`src/rtl/riscp_pkg.sv`:
```
// Shared types and defaults for the instruction fetch front end.
package riscp_pkg;

    localparam int INSTR_W = 16;
    localparam int ADDR_W  = 16;

    localparam logic [INSTR_W-1:0] NOP_INSTR_DEF = 16'h0000;
    localparam logic [ADDR_W-1:0]  RESET_PC_DEF  = 16'h0000;

    typedef enum logic [1:0] {
        S_RUN     = 2'd0,
        S_HOLD    = 2'd1,
        S_DISCARD = 2'd2
    } fetch_state_e;

endpackage

```
`src/rtl/if_hold_buffer.sv`:
```
// Skid register that parks one fetched word and its successor address while decode stalls.
module if_hold_buffer
    import riscp_pkg::*;
(
    input  logic               clock,
    input  logic               reset,
    input  logic               load_i,
    input  logic               clear_i,
    input  logic [INSTR_W-1:0] word_i,
    input  logic [ADDR_W-1:0]  addr_i,
    output logic [INSTR_W-1:0] word_o,
    output logic [ADDR_W-1:0]  addr_o
);

    logic [INSTR_W-1:0] word_q;
    logic [ADDR_W-1:0]  addr_q;

    always_ff @(posedge clock or posedge reset) begin
        if (reset) begin
            word_q <= '0;
            addr_q <= '0;
        end else if (clear_i) begin
            word_q <= '0;
            addr_q <= '0;
        end else if (load_i) begin
            word_q <= word_i;
            addr_q <= addr_i;
        end
    end

    assign word_o = word_q;
    assign addr_o = addr_q;

endmodule

```
`src/rtl/fetch_stage.sv`:
```
// Instruction fetch stage: drives the instruction memory handshake and the IF/ID register.
module fetch_stage
    import riscp_pkg::*;
#(
    parameter logic [ADDR_W-1:0]  RESET_PC  = RESET_PC_DEF,
    parameter logic [INSTR_W-1:0] NOP_INSTR = NOP_INSTR_DEF
) (
    input  logic               clock,
    input  logic               reset,
    input  logic               if_id_write,
    input  logic               if_flush,
    input  logic               pcsrc,
    input  logic [ADDR_W-1:0]  bra_pc,
    output logic               imem_req,
    output logic [ADDR_W-1:0]  imem_addr,
    input  logic               imem_ack,
    input  logic [INSTR_W-1:0] imem_data,
    output logic [INSTR_W-1:0] id_instruction,
    output logic [ADDR_W-1:0]  id_instr_addr,
    output logic               id_valid
);

    fetch_state_e       state_q;
    logic [ADDR_W-1:0]  fetch_addr_q;
    logic [ADDR_W-1:0]  pc_q;
    logic [INSTR_W-1:0] id_instr_q;
    logic [ADDR_W-1:0]  id_addr_q;
    logic               id_valid_q;

    logic [ADDR_W-1:0]  fetch_inc;
    logic [ADDR_W-1:0]  pc_d;
    logic               hb_load;
    logic               hb_clear;
    logic [INSTR_W-1:0] hb_word;
    logic [ADDR_W-1:0]  hb_addr;

    assign fetch_inc = fetch_addr_q + 16'd1;
    // A redirect arriving in the same cycle as the late ack is the newest target.
    assign pc_d      = pcsrc ? bra_pc : pc_q;
    assign hb_load   = (state_q == S_RUN) && imem_ack && !pcsrc && !if_id_write;
    assign hb_clear  = (state_q == S_HOLD) && pcsrc;

    if_hold_buffer u_hold (
        .clock   (clock),
        .reset   (reset),
        .load_i  (hb_load),
        .clear_i (hb_clear),
        .word_i  (imem_data),
        .addr_i  (fetch_inc),
        .word_o  (hb_word),
        .addr_o  (hb_addr)
    );

    always_ff @(posedge clock or posedge reset) begin
        if (reset) begin
            state_q      <= S_RUN;
            fetch_addr_q <= RESET_PC;
            pc_q         <= RESET_PC;
            id_instr_q   <= NOP_INSTR;
            id_addr_q    <= '0;
            id_valid_q   <= 1'b0;
        end else begin
            case (state_q)
                S_RUN: begin
                    if (imem_ack) begin
                        if (pcsrc) begin
                            fetch_addr_q <= bra_pc;
                            pc_q         <= bra_pc;
                        end else begin
                            fetch_addr_q <= fetch_inc;
                            pc_q         <= fetch_inc;
                            if (if_id_write) begin
                                id_instr_q <= imem_data;
                                id_addr_q  <= fetch_inc;
                                id_valid_q <= 1'b1;
                            end else begin
                                state_q <= S_HOLD;
                            end
                        end
                    end else if (pcsrc) begin
                        pc_q    <= bra_pc;
                        state_q <= S_DISCARD;
                    end
                end
                S_HOLD: begin
                    if (pcsrc) begin
                        fetch_addr_q <= bra_pc;
                        pc_q         <= bra_pc;
                        state_q      <= S_RUN;
                    end else if (if_id_write) begin
                        id_instr_q <= hb_word;
                        id_addr_q  <= hb_addr;
                        id_valid_q <= 1'b1;
                        state_q    <= S_RUN;
                    end
                end
                S_DISCARD: begin
                    pc_q <= pc_d;
                    if (imem_ack) begin
                        fetch_addr_q <= pc_d;
                        state_q      <= S_RUN;
                    end
                end
                default: state_q <= S_RUN;
            endcase
            if (if_flush) begin
                id_instr_q <= NOP_INSTR;
                id_valid_q <= 1'b0;
            end
        end
    end

    assign imem_req       = !reset && (state_q != S_HOLD);
    assign imem_addr      = fetch_addr_q;
    assign id_instruction = id_instr_q;
    assign id_instr_addr  = id_addr_q;
    assign id_valid       = id_valid_q;

endmodule

```
`config.mk`:
```
export PLATFORM = ihp-sg13g2
export DESIGN_NAME = fetch_stage
export DESIGN_NICKNAME = d
export VERILOG_FILES = /design/src/rtl/riscp_pkg.sv /design/src/rtl/if_hold_buffer.sv /design/src/rtl/fetch_stage.sv
export SDC_FILE = /design/constraint.sdc
export NUM_CORES = 1
export LEC_CHECK = 0
export BUFFER_PORTS_ARGS = -buffer_cell sg13g2_buf_4
export CORE_MARGIN = 24
export CORE_UTILIZATION = 35
export CTS_BUF_LIST = sg13g2_buf_8
export DETAILED_ROUTE_END_ITERATION = 8
export GPL_TIMING_DRIVEN = 0
export PLACE_DENSITY_LB_ADDON = 0.2
export SYNTH_ARGS = -nofsm -noshare
export SYNTH_HDL_FRONTEND = slang
export SYNTH_SLANG_ARGS = --single-unit
```
`constraint.sdc`:
```
create_clock -name clock -period 5 [get_ports clock]
set_clock_uncertainty 0.05 [all_clocks]
set_input_delay 0.5 -clock clock [delete_from_list [all_inputs] [get_ports clock]]
set_output_delay 0.5 -clock clock [all_outputs]
set_load 0.01 [all_outputs]
```
=== Yosys cells after proc, flatten, opt, wreduce, memory -nomap -nowiden ===
Index checks and enable logic that the tools add are counted.

* Bits in writable memories: 0
* Memories: 0
* Latch bits: 0
* Output and inout port bits: 50
* Memory bits (read-only): 0
* Logic and storage cells: 86
* Register bits: 99

* Muxes and demuxes: 38
* $add $sub $neg: 1
* Bitwise gates (word level): 0
* $mul: 0
* Eq/ne operators: 19
* Div/mod/pow operators: 0
* Reductions and logical operators: 20
* $lt $le $gt $ge: 0
* Shift operators: 0

{| class="wikitable"
|+ Operator list
! cell !! count
|-
| $mux W16 || 21
|-
| $pmux W16 S2 || 3
|-
| $pmux W16 S3 || 1
|-
| $ne A3 B3 Y1 const B || 9
|-
| $add A16 B1 Y16 const B || 1
|-
| $mux W2 || 7
|-
| $ne A2 B2 Y1 const B || 7
|-
| $reduce_and A6 Y1 || 2
|-
| $pmux W2 S3 || 1
|-
| $reduce_bool A2 Y1 || 3
|-
| $reduce_bool A3 Y1 || 2
|-
| $logic_and A1 B1 Y1 || 5
|-
| $reduce_and A5 Y1 || 1
|-
| $mux W1 || 4
|-
| $reduce_and A4 Y1 || 1
|-
| $logic_not A1 Y1 || 3
|-
| $eq A2 B1 Y1 const B || 1
|-
| $eq A2 B2 Y1 const B || 1
|-
| $logic_not A2 Y1 || 1
|-
| $ne A2 B1 Y1 const B || 1
|-
| $pmux W1 S2 || 1
|-
| $reduce_and A2 Y1 || 1
|-
| $reduce_or A2 Y1 || 1
|}

=== Longest topological paths before layout ===
Gate-level depths: netlist of the first run.

* Word-level depth: 6
* Depth in mapped cells: 8

=== Cells and area by module ===
From an unflattened synthesis of the first run, not the netlist that was laid out.

* Cells, all modules: 681
* Area total of the unflattened synthesis: 10248.7 um^2

{| class="wikitable"
|+ Modules (own cells, without submodules)
! module !! times used !! sequential area each (um^2) !! cells each !! area each (um^2)
|-
| fetch_stage || 1 || 3282.2 || 541 || 7416.4
|-
| if_hold_buffer || 1 || 1567.6 || 140 || 2832.3
|}

=== Worst setup path after synthesis of the first run ===
No wires, ideal clock.

* Path type: input-to-reg
* From: input port pcsrc
* To: register id_addr_q[2], in the netlist id_instr_addr[2]
* Path slack: 3.591 ns
* Arrival: 1.242 ns
* Stages: 7
* Cell sequence: buf_2 -> nor2_1 -> nand3_1 -> buf_1 -> buf_1 -> a221oi_1 -> a21o_1

* Cells in the longest elaborated chain, start to end: 2
* Elaborated cells on any way between the ends: 3
* Classes of those cells: 2 x eq/ne; 1 x reduce/logical

{| class="wikitable"
|+ RTL lines
! what !! RTL line !! text
|-
| from (decl) || fetch_stage.sv:12 || <nowiki>input logic pcsrc,</nowiki>
|-
| $ne A2 B2 Y1 (no source line) || n/a ||
|-
| $reduce_and A6 Y1 (no source line) (*) || n/a ||
|-
| to (signal assigned) || fetch_stage.sv:74 || <nowiki>id_addr_q <= fetch_inc;</nowiki>
|-
| to (signal assigned) || fetch_stage.sv:92 || <nowiki>id_addr_q <= hb_addr;</nowiki>
|-
| to (decl) || fetch_stage.sv:27 || <nowiki>logic [ADDR_W-1:0] id_addr_q;</nowiki>
|}

Every way passes the cells marked *; elsewhere a longest branch is shown, timed or not.
A chain may end at the register's enable or synchronous reset.

=== Worst setup path in the final report of the first run ===
* From: register state_q[1]
* To: output port imem_req

* Cells in the longest elaborated chain, start to end: 2

{| class="wikitable"
|+ RTL lines
! what !! RTL line !! text
|-
| from (decl) || fetch_stage.sv:23 || <nowiki>fetch_state_e state_q;</nowiki>
|-
| from (signal assigned) || fetch_stage.sv:56 || <nowiki>state_q <= S_RUN;</nowiki>
|-
| from (signal assigned) || fetch_stage.sv:77 || <nowiki>state_q <= S_HOLD;</nowiki>
|-
| from (signal assigned) || fetch_stage.sv:82 || <nowiki>state_q <= S_DISCARD;</nowiki>
|-
| $ne A2 B1 Y1 || fetch_stage.sv:113 || <nowiki>assign imem_req = !reset && (state_q != S_HOLD);</nowiki>
|-
| $logic_and A1 B1 Y1 || fetch_stage.sv:113 ||
|-
| to (decl) || fetch_stage.sv:14 || <nowiki>output logic imem_req,</nowiki>
|}

Every way passes these cells.

==> results of run 1 <==
[stage by stage]
step	hold slack (ns)	std cells	util [%]
6_report	0.234	740	44.1
5_1_grt	0.240	740	44.1
4_1_cts	0.235	740	44.1
3_5_place_dp	0.226	710	42.3
3_3_place_gp	0.221	658	40.8
2_1_floorplan	0.210	573	-
[kinds of logic after synthesis]
| kind of cell | Yosys count | share of synthesized area, % |
|---|---|---|
| simple gates | 190 | 16.6 |
| buf+inv | 93 | 7.13 |
| mux | 16 | 3.11 |
| flops | 99 | 51.9 |
| compound gates | 154 | 17.9 |
| xor+xnor | 21 | 3.26 |
[layer usage]
| layer | vias up | share of wire, % | GRT usage, % |
|---|---|---|---|
| Metal1 | 2387 | - | - |
| Metal2 | 2213 | 53 | 17.0 |
| Metal3 | 81 | 45 | 11.4 |
| Metal4 | 7 | 2.0 | 0 |
| Metal5 | - | 0.29 | 0 |
[synthesized netlist by cell type]
library cell / count / share of area (%)
sg13g2_buf_2: 14 / 1.4
sg13g2_a22oi_1: 35 / 4.1
sg13g2_nor4_2: 1 / 0.23
sg13g2_a21o_1: 19 / 2.6
sg13g2_nor2b_1: 10 / 0.97
sg13g2_nor2_1: 99 / 7.7
sg13g2_a21oi_1: 26 / 2.5
sg13g2_xor2_1: 4 / 0.62
sg13g2_o21ai_1: 47 / 4.6
sg13g2_and2_1: 3 / 0.29
sg13g2_nand2b_1: 10 / 0.97
sg13g2_and4_1: 2 / 0.31
sg13g2_nor4_1: 3 / 0.35
sg13g2_xnor2_1: 17 / 2.6
sg13g2_dfrbpq_1: 99 / 52
sg13g2_nor3_1: 22 / 2.1
sg13g2_buf_8: 3 / 0.76
sg13g2_mux2_1: 16 / 3.1
sg13g2_nand2_2: 1 / 0.12
sg13g2_and3_1: 1 / 0.14
sg13g2_nand4_1: 4 / 0.47
sg13g2_nand3b_1: 1 / 0.14
sg13g2_or3_1: 1 / 0.14
sg13g2_buf_1: 30 / 2.3
sg13g2_nand3_1: 7 / 0.68
sg13g2_inv_1: 46 / 2.7
sg13g2_a221oi_1: 27 / 4.2
sg13g2_nand2_1: 22 / 1.7
sg13g2_or2_1: 3 / 0.29
[cells in the final DEF, fill, tap and decap left out]
master	n
sg13g2_or2_1	3
sg13g2_nand2_2	1
sg13g2_mux2_1	16
sg13g2_buf_4	85
sg13g2_dfrbpq_1	99
sg13g2_nand2b_1	10
sg13g2_buf_8	20
sg13g2_buf_1	82
sg13g2_nor4_2	1
sg13g2_o21ai_1	47
sg13g2_and2_1	3
sg13g2_and3_1	1
sg13g2_buf_2	14
sg13g2_a221oi_1	27
sg13g2_a21o_1	19
sg13g2_nor4_1	3
sg13g2_nor3_1	22
sg13g2_and4_1	2
sg13g2_nand3b_1	1
sg13g2_nor2b_1	10
sg13g2_nand2_1	22
sg13g2_nand3_1	7
sg13g2_or3_1	1
sg13g2_xnor2_1	17
sg13g2_xor2_1	4
sg13g2_inv_1	59
sg13g2_nor2_1	99
sg13g2_nand4_1	4
sg13g2_a22oi_1	35
sg13g2_a21oi_1	26
[state kept, by name, summed over array words and instances (netlist names)]
name	count
id_instr_addr	16
id_instruction	16
id_valid	1
imem_addr	16
pc_q	16
state_q	2
u_hold.addr_o	16
u_hold.word_o	16
[path summary, 6_finish.rpt]
check / cells after the start / slack [ns] / start / to
worst max-delay path: 7 / 3.05 / state_q[1]$_DFFE_PP0P_ / imem_req
worst min-delay path: 2 / 0.23 / u_hold.addr_o[6]$_DFFE_PP0P_ / u_hold.addr_o[6]$_DFFE_PP0P_
worst max register to register: 10 / 3.16 / state_q[1]$_DFFE_PP0P_ / u_hold.addr_o[8]$_DFFE_PP0P_
worst min register to register: 2 / 0.23 / u_hold.addr_o[6]$_DFFE_PP0P_ / u_hold.addr_o[6]$_DFFE_PP0P_
max in group asynchronous: 6 / 3.55 / reset / id_instruction[13]$_DFFE_PP0P_
min in group asynchronous: 3 / 0.58 / reset / pc_q[13]$_DFFE_PP0P_
[where the power goes]
group	total [mW]	internal, mW	switching [mW]
Combinational	0.414	0.200	0.214
Clock	0.461	0.256	0.204
Sequential	1.33	1.26	0.0677
Total	2.21	1.72	0.486
[worst reg2reg max path, stage by stage, from the launching register on]
cell and delay (ns):
sg13g2_dfrbpq_1 0.21, sg13g2_buf_2 0.11, sg13g2_buf_1 0.19, sg13g2_nor2b_1 0.07, sg13g2_buf_1 0.12, sg13g2_buf_1 0.19, sg13g2_a21oi_1 0.27, sg13g2_buf_2 0.16
sg13g2_buf_1 0.19, sg13g2_a22oi_1 0.12, sg13g2_inv_1 0.04
[layout make-up]
cell class	count	area [um^2]	area share (%)
multi-input combinational	381	3820	33.5
buffer	47	415	3.64
inverter	46	250	2.19
timing repair buffer	137	1610	14.1
sequential	99	4850	42.5
clock buffer	17	401	3.51
clock inverter	13	70.8	0.619
==> summary.md, run 1 <==
Row generation in the floorplan step produced 42 rows. From synthesis to final layout, the design area changed by 22.3%. The final layout contains 767 nets. The fmax is 513 MHz, and the number of ports placed on the die boundary is 88.

The total die area is 44,700 um^2, and the die width is 211 um. TritonCTS built the clock tree. In this design, the critical path's most frequently occurring cell is sg13g2_buf_1. The HPWL after detailed placement is 18.7 mm. Sequential elements use 51.9% of the synthesized area. The critical path start-end classification is flip-flop to primary output. A synthesized cell averages 16.3 um^2. Of the available clock period, the critical path in the final layout requires 39.0%. For the pin with the worst max-slew slack, the measured transition is 0.350 ns. The logs give 29 for the number of library cell types mapped by synthesis and 1,593 for the number of fill cells in the layout.

Wires add up to 23.2 mm. On the worst path, the slowest cell contributes a delay of 0.21 ns. The yosys synthesis warning count is 1. The worst setup path is launched from a flip-flop.

Synthesis produced a netlist with a net count of 611. The minimum period implied by the final worst setup slack works out to 1.95 ns. After clock tree synthesis, the clock-pin slew on the worst setup and hold paths is 0.03 ns. In this run the power density over the cells is 193 nW/um^2. The tools report the final-report max-slew violation count as 0.

The tools report the deepest clock path buffer count as 2. The logs give 0 for the number of antenna violations at the first check in global routing and 35.0 mm for the global-route wire length before repair. The total area inside the core boundary comes to 25,900 um^2. The family with the most delay on the worst path was buffers and inverters. The total overflow left after global routing is 0.

The tools report the remaining antenna violation count after routing as 0. The maximum number of pins on one net before global-route repair is 17, and the final weighted congestion in routability-driven placement is 0.511. The tools report the number of antenna cells inserted as 0. The worst pin sits at a relative slew slack of 86.0%. The placed instances occupy a cell area of 11,000 um^2. The logs give 4,890 for the number of global-route vias before repair and 17 for the clock buffer count from CTS. In the synthesized netlist, the number of instances is 573.

The post-route netlist has 16.4% of its cells at a drive strength greater than 1. The run gives 1.40 ns as the arrival time of data at the critical path endpoint. The average via count per standard cell is 6.34, and the least setup slack across all paths after layout is 3.05 ns. The post-CTS setup buffer count was 0.

The checks that failed: fanout limit. The pre-antenna-repair detailed-routing pass consisted of 4 iterations. The completed layout was analyzed and its total power is 2.21 mW. Counting flops and latches in the post-synthesis netlist gives 99. The number of endpoints failing setup at the final stage was 0. The cell area that synthesis handed to floorplanning was 9340 um^2. CTS built an H-tree with a depth of 4. For the max-cap violation count, the log shows 0.

Number of vias after detailed routing: 4,688. Post-CTS repair changed the size of 0 cells. Setup repair after global routing left no endpoint under its margin. The detailed-route wire length per cell is 31.4 um, and the number of port buffers is 85. Together, buffers and inverters on the worst path number 5. The required arrival time at the worst endpoint came out at 4.45 ns. In the final routing, the length of wire on Metal2 measures 12.2 mm. The tools report the max-fanout violation count as 1.

The run gives 6.95% as the global routing usage summed across all routing layers. The class of the worst hold path is flip-flop to flip-flop. The initial utilization of the core area, before any placement, comes to 36.1%.

For this design, the CTS-stage hold fixing added 0 buffers. VDD sags by at most 2410 uV. The height of the die is 211 um, and the leakage power is 967 nW.

The logs give 0 for the well tap count and 472 um for the sum of Metal4 wire segment lengths after detailed routing. The final design instance area without fill came out at 11,400 um^2. The tree built by TritonCTS fans out to 99 sinks. Walking the worst path, the cells encountered are buf_2, buf_1, nor2b_1, buf_1, buf_1, nor2_1, buf_4. The endpoint class of the critical path is a primary output. After detailed routing, the number of remaining DRC violations is 0. In this run, the number of DRC markers left after iteration 0 of detailed routing was 197. CTS placed an instance of sg13g2_buf_8 at the clock tree root.

The clock latency on the worst-skew pair is 0.23 ns, and the routed length on Metal3 is 10.4 mm. Maximum fanout encountered on the critical timing path: 8. The tools report the total count of hold-check failures in the final report as 0.

The worst slack at placement is 2.95 ns. The cell with the largest stage delay on the worst path is sg13g2_dfrbpq_1. The final setup TNS was 0 ns. The flow ran to the end, but the final reports show violations.
Power figures use the tool's default switching activity.
==> run 2, diff against run 1 <==
- clock period: 5 -> 1.95 ns (I/O delays scaled with it)
==> summary.md, run 2 (same netlist as run 1, synthesis figures left out) <==
The global routing usage summed across all routing layers came out at 7.12% (+0.17 points). Number of antenna cells inserted: 0 (unchanged). The critical path goes through buf_2, buf_1, nor2b_1, buf_1, buf_1, a21oi_1, buf_1, buf_1, a22oi_1.

For this design, the slowest cell found on the critical path is sg13g2_a21oi_1. The wire length the detailed router placed on Metal2 is 12.1 mm (-0.92%). The detailed-route wire length per cell works out to 31.7 um (+1.1%). The run gives 0 (unchanged) as the remaining antenna violation count after routing. The area growth from synthesis to layout is 22.2% (about the same), and the count of instances resized after the clock tree is built is 0 (unchanged). The minimum period implied by the final worst setup slack came out at 1.88 ns. The maximum number of pins on one net before global-route repair was 17 (unchanged); the global route total overflow was 0 (unchanged). Smallest hold slack: 0.108 ns (-0.126 ns). Headroom to the max-slew limit: 86.2% (+0.12 points). The cell count of the worst hold path was 3 (+1); the well tap count was 0 (unchanged). The path with the worst hold slack has its endpoint at u_hold.word_o[11]$_DFFE_PP0P_. The endpoint class of the critical path was a flip-flop.

The clock net sink count was 99 (unchanged). Arrival time of data at the critical path endpoint: 1.94 ns (+0.54 ns). The final reports fail on fanout limit. Pin slew with the least headroom to its limit: 0.347 ns (-0.00302 ns). Launch point of the worst reg-to-reg path: state_q[1]$_DFFE_PP0P_. The number of global-route vias before repair came out at 4,994 (+2.1%).

The logs give 0 (unchanged) for the count of hold-fix buffers inserted at cts and 709 (-0.14%) for the placed cell count. For the depth of the CTS H-tree, the log shows 4 (unchanged). The run gives 0.24 ns (about the same) as the clock latency on the worst-skew pair. The final weighted congestion in routability-driven placement is 0.511 (unchanged).

The run finished, with violations left. The leakage power is 965 nW (-0.17%), and the estimated wirelength of the detail-placed design is 18.9 mm (+0.82%). The power per standard cell area was 497 nW/um^2 (+160%); the fmax was 531 MHz. Root cell of the clock tree: sg13g2_buf_8.

The family with the most delay on the worst path is buffers and inverters. The height of the die was 211 um (unchanged); the number of ports placed on the die boundary was 88 (unchanged). After detailed routing, no signal wire sits above Metal4.

The tools report the number of core rows as 42 (unchanged). The starting density of the core was 36.1% (unchanged); the largest stage delay on the critical path was 0.29 ns (+0.08 ns). The max-cap violation count came out at 0 (unchanged).

The final setup TNS came out at 0 ns (unchanged). The final cell count without fillers was 739 (-0.14%). The critical path is of the flip-flop to flip-flop type.

The total count of hold-check failures in the final report came out at 0 (unchanged). The clock slew seen by the registers of the worst setup and hold paths was 0.03 ns (about the same). The most numerous cell type found on the critical path is sg13g2_buf_1. The run gives 2.00 ns (-2.45 ns) as the required arrival time at the worst endpoint. The tools report the footprint of the multi-input gates as 3820 um^2 (unchanged). The tools report the total power consumption of the routed design as 5.67 mW (+160%). The total die area is 44,700 um^2 (unchanged).

The final-report max-slew violation count was 0 (unchanged). The global-route wire length before repair came out at 35.7 mm (+1.9%). Setup repair after global routing could not meet its margin everywhere. The worst ir drop on vdd came out at 7380 uV (+210%). The routed length on Metal3 is 10.6 mm (+1.8%).

The length of the first detailed-routing pass in iterations is 4 (unchanged). The logs give 2 (unchanged) for the deepest clock path buffer count and 766 (-0.13%) for the number of nets in the layout. The logs give 0 (unchanged) for the number of remaining DRC errors and 4850 um^2 (unchanged) for the area of all sequential standard cells. The average via count per standard cell is 6.37 (+0.56%), and the max-fanout violation count is 1 (unchanged). In this run the worst setup path begins at state_q[1]$_DFFE_PP0P_. The tools report the overall routed net length as 23.5 mm (+0.98%).

The clock buffer count from CTS is 17 (unchanged), and the maximum fanout encountered on the critical timing path is 8 (unchanged). The worst register-to-register path ends at imem_addr[7]$_DFFE_PP0P_. Number of fill cells in the layout: 1,608 (+0.94%). STA classifies the critical path startpoint as a flip-flop. The class of the worst hold path was input pin to flip-flop. The fraction of the core area covered by cells at the end of the flow is 44.1% (about the same), and the number of port buffers is 85 (unchanged). The logs give 691 um (+46%) for the sum of Metal4 wire segment lengths after detailed routing and 0 (unchanged) for the post-CTS setup buffer count. The register-to-register setup slack was 0.07 ns (-3.09 ns); the period utilization was 96.7%.

The fraction of final layout cells with drive strength greater than 1 was 16.5% (+0.16 points); the die width was 211 um (unchanged). The number of endpoints failing setup at the final stage was 0 (unchanged). The number of antenna violations at the first check in global routing was 0 (unchanged); the worst path buffer plus inverter count was 6 (+1).

The path depth of the worst reg2reg path was 9 (-1). The library cells used most frequently in the layout, excluding fill and tap cells, are sg13g2_nor2_1 (99), sg13g2_dfrbpq_1 (99), sg13g2_buf_4 (85). The worst hold path begins at imem_data[11]. Number of vias after detailed routing: 4,708 (+0.43%).

TritonCTS built the clock tree. The standard cell core area was 25,900 um^2 (unchanged); the detailed router's first-iteration violation count was 262 (+33%).
run 2: cell count changes in the layout (fill, tap and decap cells not counted), sizes merged:
cell,before,now
buf,201,200
run 2: worst max path at each step:
stage / endpoint / cells past startpoint / slack [ns]
5_1_grt: u_hold.word_o[12]$_DFFE_PP0P_ / 10 / -0.06
3_3_place_gp: imem_addr[11]$_DFFE_PP0P_ / 2 / 0.18
6_report: imem_addr[7]$_DFFE_PP0P_ / 9 / 0.07
4_1_cts: imem_addr[7]$_DFFE_PP0P_ / 9 / 0.1
3_5_place_dp: imem_addr[1]$_DFFE_PP0P_ / 9 / 0.11
2_1_floorplan: id_instr_addr[0]$_DFFE_PP0P_ / 1 / 0.63
run 2: worst register-to-register path: stages (launching register included):
cell and delay [ns]:
sg13g2_dfrbpq_1 0.21, sg13g2_buf_2 0.12, sg13g2_buf_1 0.19, sg13g2_nor2b_1 0.07, sg13g2_buf_1 0.12, sg13g2_buf_1 0.21, sg13g2_a21oi_1 0.29, sg13g2_buf_1 0.16
sg13g2_buf_1 0.22, sg13g2_a22oi_1 0.13
run 2: cell type report:
type                    count  area share, %
plain buffers              47           3.64
clock buffers              17           3.51
clock inverters            13          0.620
inverters                  46           2.21
multi-input cells         381           33.5
flip-flops and latches     99           42.5
repair buffers            136           14.0
run 2: power breakdown:
part           total [mW]  internal (mW)  switching [mW]
Sequential           3.42           3.24           0.173
Clock                1.19          0.656           0.535
Combinational        1.06          0.512           0.553
run 2: layer usage:
metal / GRT usage [%] / up-vias
Metal5: 0 / -
Metal4: 0 / 0
Metal3: 11.6 / 116
Metal2: 17.5 / 2204
Metal1: - / 2388
run 2: through the flow:
step,instance area (um^2),setup WS (ns)
after detailed placement,10900,0.113
final,11400,0.0653
after CTS,11400,0.0973
after global placement,10600,0.175
after global routing,11400,-0.0574
after floorplan,9340,0.632
